--- config.mk ---
export PLATFORM = asap7
export DESIGN_NAME = lzma2_perf_monitor
export DESIGN_NICKNAME = d
export VERILOG_FILES = /design/src/rtl/lzma2_perf_monitor.sv
export SDC_FILE = /design/constraint.sdc
export NUM_CORES = 2
export LEC_CHECK = 0
export BUFFER_PORTS_ARGS = -buffer_cell BUFx2_ASAP7_75t_R
export CORE_MARGIN = 0.5
export CORE_UTILIZATION = 30
export CORNER = WC
export CTS_BUF_LIST = BUFx4_ASAP7_75t_R BUFx8_ASAP7_75t_R
export DETAILED_ROUTE_END_ITERATION = 12
export GPL_ROUTABILITY_DRIVEN = 0
export PLACE_DENSITY = 0.43
export SETUP_SLACK_MARGIN = 10.0
export SLEW_MARGIN = 25
export SYNTH_ARGS = -nofsm -noshare
export SYNTH_HDL_FRONTEND = slang
export SYNTH_SLANG_ARGS = --single-unit
--- constraint.sdc ---
# times in ps, capacitances in fF
create_clock -name clk -period 12670 [get_ports clk]
set_input_delay 1900.5 -clock clk [delete_from_list [all_inputs] [get_ports clk]]
set_output_delay 1900.5 -clock clk [all_outputs]
set_load 3 [all_outputs]
--- src/rtl/lzma2_perf_monitor.sv ---
// lzma2_perf_monitor: run-time performance monitor for the LZMA2 datapath.
// Counts cycles, stall cycles and NUM_EVT event streams while a run is active,
// copies them into readable snapshot registers every INTERVAL cycles and at
// the end of a run, and traps stall / no-progress / protocol errors.
// Optional feature: define LZMA2_PERF_UTIL_EN to enable per-interval
// utilisation counting on util_cnt (otherwise util_cnt is tied to zero).
module lzma2_perf_monitor #(
   parameter int NUM_EVT        = 8,
   parameter int CNT_W          = 32,
   parameter int INTERVAL       = 1000,
   parameter int STALL_LIMIT    = 1000,
   parameter int TIMEOUT_CYCLES = 100000
) (
   input  logic                         clk,
   input  logic                         rst,
   input  logic                         start,
   input  logic                         done,
   input  logic                         clear,
   input  logic [NUM_EVT-1:0]           evt,
   input  logic                         stall,
   input  logic                         progress,
   input  logic [$clog2(NUM_EVT+2)-1:0] rd_sel,
   output logic [CNT_W-1:0]             rd_data,
   output logic                         busy,
   output logic                         snap_valid,
   output logic                         sat_warn,
   output logic [3:0]                   err_code,
   output logic [CNT_W-1:0]             util_cnt
);

   localparam int SEL_W = $clog2(NUM_EVT+2);
   localparam int INT_W = $clog2(INTERVAL+1);
   localparam int STL_W = $clog2(STALL_LIMIT+1);
   localparam int TMO_W = $clog2(TIMEOUT_CYCLES+1);

   localparam logic [INT_W-1:0] INT_LAST = INT_W'(INTERVAL-1);
   localparam logic [STL_W-1:0] STL_LAST = STL_W'(STALL_LIMIT-1);
   localparam logic [TMO_W-1:0] TMO_LAST = TMO_W'(TIMEOUT_CYCLES-1);
   localparam logic [SEL_W-1:0] SEL_CYC  = SEL_W'(NUM_EVT);
   localparam logic [SEL_W-1:0] SEL_STL  = SEL_W'(NUM_EVT+1);
   localparam logic [CNT_W-1:0] CNT_MAX  = '1;

   typedef enum logic [1:0] {IDLE, RUN, HOLD, ERROR} state_t;

   state_t           state, state_nxt;
   logic [3:0]       err_nxt;

   logic [CNT_W-1:0] evt_cnt  [NUM_EVT];
   logic [CNT_W-1:0] evt_nxt  [NUM_EVT];
   logic [CNT_W-1:0] evt_snap [NUM_EVT];
   logic [CNT_W-1:0] cyc_cnt, cyc_nxt, cyc_snap;
   logic [CNT_W-1:0] stl_cnt, stl_nxt, stl_snap;
   logic [INT_W-1:0] int_cnt;
   logic [STL_W-1:0] stl_run;
   logic [TMO_W-1:0] np_cnt;
   logic [CNT_W-1:0] rd_mux;

   logic launch;     // new run begins: live and watchdog counters restart
   logic wipe;       // clear accepted: snapshots, live counters, sat_warn zeroed
   logic take_snap;  // copy live counters into snapshots this edge
   logic wrap;
   logic sat_hit;

   // Saturating increment: holds at all-ones instead of wrapping.
   function automatic logic [CNT_W-1:0] sat_inc(input logic [CNT_W-1:0] v, input logic en);
      return (en && (v != CNT_MAX)) ? v + CNT_W'(1) : v;
   endfunction

   // True when this increment lands on (or pushes against) the ceiling.
   function automatic logic sat_reach(input logic [CNT_W-1:0] v, input logic en);
      return en && (v >= CNT_MAX - CNT_W'(1));
   endfunction

   assign busy = (state == RUN);
   assign wrap = (int_cnt == INT_LAST);

   // Next-state and error decode; errors outrank done, done outranks the interval wrap.
   always_comb begin
      state_nxt = state;
      err_nxt   = err_code;
      launch    = 1'b0;
      wipe      = 1'b0;
      take_snap = 1'b0;
      case (state)
         IDLE, HOLD: begin
            if (clear) wipe = 1'b1;
            if (start) begin
               launch    = 1'b1;
               state_nxt = RUN;
            end
         end
         RUN: begin
            if (start) begin
               state_nxt = ERROR;
               err_nxt   = 4'h5;
            end else if (stall && (stl_run == STL_LAST)) begin
               state_nxt = ERROR;
               err_nxt   = 4'h6;
            end else if (!progress && (np_cnt == TMO_LAST)) begin
               state_nxt = ERROR;
               err_nxt   = 4'h4;
            end else if (done) begin
               state_nxt = HOLD;
               take_snap = 1'b1;
            end else if (wrap) begin
               take_snap = 1'b1;
            end
         end
         ERROR: begin
            if (clear) begin
               state_nxt = IDLE;
               err_nxt   = 4'h0;
               wipe      = 1'b1;
            end
         end
         default: state_nxt = IDLE;
      endcase
   end

   // Candidate live-counter values including this cycle's increments.
   always_comb begin
      cyc_nxt = sat_inc(cyc_cnt, 1'b1);
      stl_nxt = sat_inc(stl_cnt, stall);
      sat_hit = sat_reach(cyc_cnt, 1'b1) | sat_reach(stl_cnt, stall);
      for (int i = 0; i < NUM_EVT; i++) begin
         evt_nxt[i] = sat_inc(evt_cnt[i], evt[i]);
         sat_hit    = sat_hit | sat_reach(evt_cnt[i], evt[i]);
      end
   end

   // State, error code and sticky saturation warning.
   always_ff @(posedge clk or posedge rst) begin
      if (rst) begin
         state    <= IDLE;
         err_code <= 4'h0;
         sat_warn <= 1'b0;
      end else begin
         state    <= state_nxt;
         err_code <= err_nxt;
         if (launch || wipe)
            sat_warn <= 1'b0;
         else if ((state == RUN) && sat_hit)
            sat_warn <= 1'b1;
      end
   end

   // Live counters and watchdogs advance only in RUN; frozen elsewhere.
   always_ff @(posedge clk or posedge rst) begin
      if (rst) begin
         for (int i = 0; i < NUM_EVT; i++) evt_cnt[i] <= '0;
         cyc_cnt <= '0;
         stl_cnt <= '0;
         int_cnt <= '0;
         stl_run <= '0;
         np_cnt  <= '0;
      end else if (launch || wipe) begin
         for (int i = 0; i < NUM_EVT; i++) evt_cnt[i] <= '0;
         cyc_cnt <= '0;
         stl_cnt <= '0;
         int_cnt <= '0;
         stl_run <= '0;
         np_cnt  <= '0;
      end else if (state == RUN) begin
         for (int i = 0; i < NUM_EVT; i++) evt_cnt[i] <= evt_nxt[i];
         cyc_cnt <= cyc_nxt;
         stl_cnt <= stl_nxt;
         int_cnt <= wrap ? '0 : int_cnt + INT_W'(1);
         stl_run <= stall ? stl_run + STL_W'(1) : '0;
         np_cnt  <= progress ? '0 : np_cnt + TMO_W'(1);
      end
   end

   // Snapshot capture uses the post-increment values so the snapshot-cycle events are included.
   always_ff @(posedge clk or posedge rst) begin
      if (rst) begin
         for (int i = 0; i < NUM_EVT; i++) evt_snap[i] <= '0;
         cyc_snap   <= '0;
         stl_snap   <= '0;
         snap_valid <= 1'b0;
      end else begin
         snap_valid <= take_snap;
         if (wipe) begin
            for (int i = 0; i < NUM_EVT; i++) evt_snap[i] <= '0;
            cyc_snap <= '0;
            stl_snap <= '0;
         end else if (take_snap) begin
            for (int i = 0; i < NUM_EVT; i++) evt_snap[i] <= evt_nxt[i];
            cyc_snap <= cyc_nxt;
            stl_snap <= stl_nxt;
         end
      end
   end

   // Read-select decode; out-of-range selects read zero.
   always_comb begin
      rd_mux = '0;
      for (int i = 0; i < NUM_EVT; i++)
         if (rd_sel == SEL_W'(i)) rd_mux = evt_snap[i];
      if (rd_sel == SEL_CYC) rd_mux = cyc_snap;
      if (rd_sel == SEL_STL) rd_mux = stl_snap;
   end

   // Registered read port, one cycle behind rd_sel.
   always_ff @(posedge clk or posedge rst) begin
      if (rst) rd_data <= '0;
      else     rd_data <= rd_mux;
   end

`ifdef LZMA2_PERF_UTIL_EN
   logic [CNT_W-1:0] util_run;

   // Non-stall cycles in the current interval, published on each snapshot.
   always_ff @(posedge clk or posedge rst) begin
      if (rst) begin
         util_run <= '0;
         util_cnt <= '0;
      end else if (launch || wipe) begin
         util_run <= '0;
         if (wipe) util_cnt <= '0;
      end else if (state == RUN) begin
         if (take_snap) begin
            util_cnt <= sat_inc(util_run, !stall);
            util_run <= '0;
         end else begin
            util_run <= sat_inc(util_run, !stall);
         end
      end
   end
`else
   assign util_cnt = '0;
`endif

endmodule

==> run_results.csv <==
group,metric,value,unit
outcome,status,"finished, final reports clean",
setup_path,start_kind,"primary input",
timing,slew_headroom,0.237,
cts,clk_pin_slew_worst_paths,22,ps
cts,cts_setup_buffers,0,
global_route,grt.overflow.total,0,
worst_hold_path,holdCritPathClass,"reg2reg",
power,p_leak,7000,nW
layout,nets,4857,
yosys,ys_ff_latch,716,
setup_path,cp_common_cell,"BUFx5",
yosys,ys_types,38,
run,cap_viol_max_count,0,
layout,fin_util,0.331,
cts,cts_buffers,101,
setup_path,rr_worst_depth,10,
timing,hold_viol,0,
global_route,grt_pass1_vias,37400,
power,finalPower,0.140,mW
yosys,yosys_warnings,1,
timing,finalClockSkew,11.9,ps
routing,drt-wirelength-per-cell,3.56,microns
yosys,yosys_most_used_dff,"DFFASRHQNx1",
cts,cts_resized,0,
setup_path,cp_top_family,"buffers and inverters",
place,hpwlAfterDp,13.2,mm
global_route,track_usage,0.103,
setup_path,r2r_end,"evt_snap[143]",
setup_path,slowest_stage,"BUFx3",
setup_path,worst_ep_required_time,12782,ps
setup_path,critPathLaunch,"stall",
setup_path,cp_num_buf_inv,5,
timing,setup_viol,0,
routing,drc,0,
floorplan,dieArea,2140,sq um
power,ir_drop,0.102,mV
setup_path,end_kind,"register",
floorplan,core_area,2040,sq um
setup_path,crit_end,"evt_snap[143]",
yosys,synth_top_area_cell,"DFFASRHQNx1",
cts,insertion_delay,150,ps
setup_path,arrival,2816,ps
cts,clock-root-buffer,"BUFx8",
cts,cts_num_sinks,716,
layout,area_growth,9.84,%
routing,dr.pass1.iters,5,
floorplan,start_util,0.302,
cts,cts_tree,"built",
setup_path,crit_type,"in2reg",
global_route,grt_first_pass_wirelength,26.5,mm
floorplan,rows,167,
global_route,grt_start_max_net_pins,77,
timing,worst_pin_slew,244,ps
timing,period_needed,2705,ps
power,p_per_area,207,nW/um^2
layout,final_layout_size_suffix_gt1_frac,0.174,
timing,tns,0,ps
yosys,synth_cells,4250,
yosys,avgSynthCellArea,0.145,sq um
setup_path,critPathMaxStageDelay,134,ps
place,place_ws,9828,ps
yosys,synth_async_sr_flop_share,1.00,
routing,drt_wl_total,19.0,mm
floorplan,die_w,46.3,microns
routing,viasPerCell,8.52,
setup_path,rrSetupSlack,11581,ps
routing,postRouteAntennaNets,0,
layout,filler_cell_count,9827,
yosys,synth_top_cells_by_count,"DFFASRHQNx1, BUFx2, OR3x1, INVx1, OAI21x1",
floorplan,die_y,46.3,microns
setup_path,r2r-start,"stl_run[5]",
floorplan,ios,90,
place,portBuffers,56,
yosys,synthTopCellsByArea,"DFFASRHQNx1, OAI21x1, OAI22x1, OR3x1, XNOR2x2",
setup_path,cp_max_fo,55,
setup_path,worstPathCellList,"BUFx2 > NAND2x1 > OR5x1 > OA211x2 > NAND3x2 > BUFx5 > BUFx5 > BUFx5 > BUFx3 > AND3x1 > AO21x1",
routing,drt_iter0_drc,1094,
timing,worst_slack,9965,ps
yosys,synth_area,616,sq um
timing,rsz0062_at_grt,"no",
worst_hold_path,min_from,"evt_snap[63]",
timing,period_share,0.213,
setup_path,critical_path_depth,11,
timing,fmax,0.370,GHz
routing,num_vias,45500,
yosys,yosysTopAreaCellShare,0.441,
yosys,yosysSeqAreaShare,0.441,
yosys,synth.most_common_cell,"DFFASRHQNx1",
timing,slew_violations,0,
cts,cts_max_level,3,
cts,postCtsHoldBufs,0,
cts,clock_path_buffers,3,
layout,antenna_cells,0,
per-layer routing:
layer  routed length (microns)  up-vias  global-route usage  share of wire
M2                        8460    27700               0.274           0.45
M6                           0        0                   0              0
M7                           0        -                   0              0
M5                         408        0              0.0167          0.021
M4                        1270      234              0.0209          0.067
M1                           -    15400                   -              -
M3                        8850     2130               0.194           0.47
power breakdown:
part | switching, mW | internal, mW | total (mW)
clock network | 0.0212 | 0.0300 | 0.0517
registers | 0.00280 | 0.0319 | 0.0360
logic | 0.0314 | 0.0156 | 0.0522
flip-flops by register name, summed over array words and instances (netlist names), 3 cells and up:
signal    flops
cyc_cnt      32
cyc_snap     32
err_code      3
evt_cnt     256
evt_snap    256
int_cnt      10
np_cnt       17
rd_data      32
stl_cnt      32
stl_run      10
stl_snap     32
stage by stage:
stage	instances	hold WS [ps]	area [sq um]
final	5337	86.4	676
after global routing	5337	88.8	676
after CTS	5308	87.0	669
after detailed placement	5124	84.6	642
after global placement	5113	85.8	640
after floorplan	4997	79.0	648
cell type report:
type | instances | area, sq um | area share
Clock buffer | 158 | 25.2 | 0.0373
Tap cell | 418 | 12.2 | 0.0180
Multi-Input combinational cell | 2738 | 297 | 0.439
Inverter | 367 | 16.2 | 0.0239
Clock inverter | 26 | 1.72 | 0.00254
Sequential cell | 716 | 271 | 0.401
Tie cell | 749 | 32.8 | 0.0484
Timing Repair Buffer | 165 | 19.9 | 0.0294
worst min path at each step:
stage	cells past startpoint	endpoint	slack, ps
finish	1	evt_snap[63]	86
global route	1	evt_snap[63]	89
CTS	1	evt_snap[63]	87
detailed placement	1	err_code[2]	85
global placement	1	evt_snap[63]	86
floorplan	1	err_code[1]	79
cell families (layout without fill, tap and decap cells):
logic type,after synthesis,in the layout,share of synthesized area
other,2,749,0.000142
AO/OA/AOI/OAI,1256,1256,0.234
flip-flops,716,716,0.441
XOR/XNOR,212,212,0.0552
buffers and inverters,794,716,0.0771
AND/OR/NAND/NOR,1270,1270,0.192
worst register-to-register path: stages (launching register included):
cell	delay, ps
DFFASRHQNx1	120
OR4x1	80
OR5x1	82
OA211x2	83
NAND3x2	37
BUFx5	101
BUFx5	148
BUFx5	144
BUFx3	161
AND3x1	74
AO21x1	25
layout by cell type, fill, tap and decap left out, types with 98 or more instances in the layout:
cell type / Yosys / routed
AND3x1: 132 / 132
AO21x1: 333 / 332
BUFx8: 0 / 125
DFFASRHQNx1: 716 / 716
INVx1: 367 / 364
NAND2x1: 135 / 135
NOR2x1: 122 / 122
OA21x2: 104 / 104
OAI21x1: 355 / 355
OAI22x1: 258 / 258
OR2x2: 98 / 98
OR3x1: 415 / 415
OR4x1: 158 / 158
TIEHIx1: 1 / 716
XNOR2x2: 197 / 197
(Power assumes the default switching activity.)
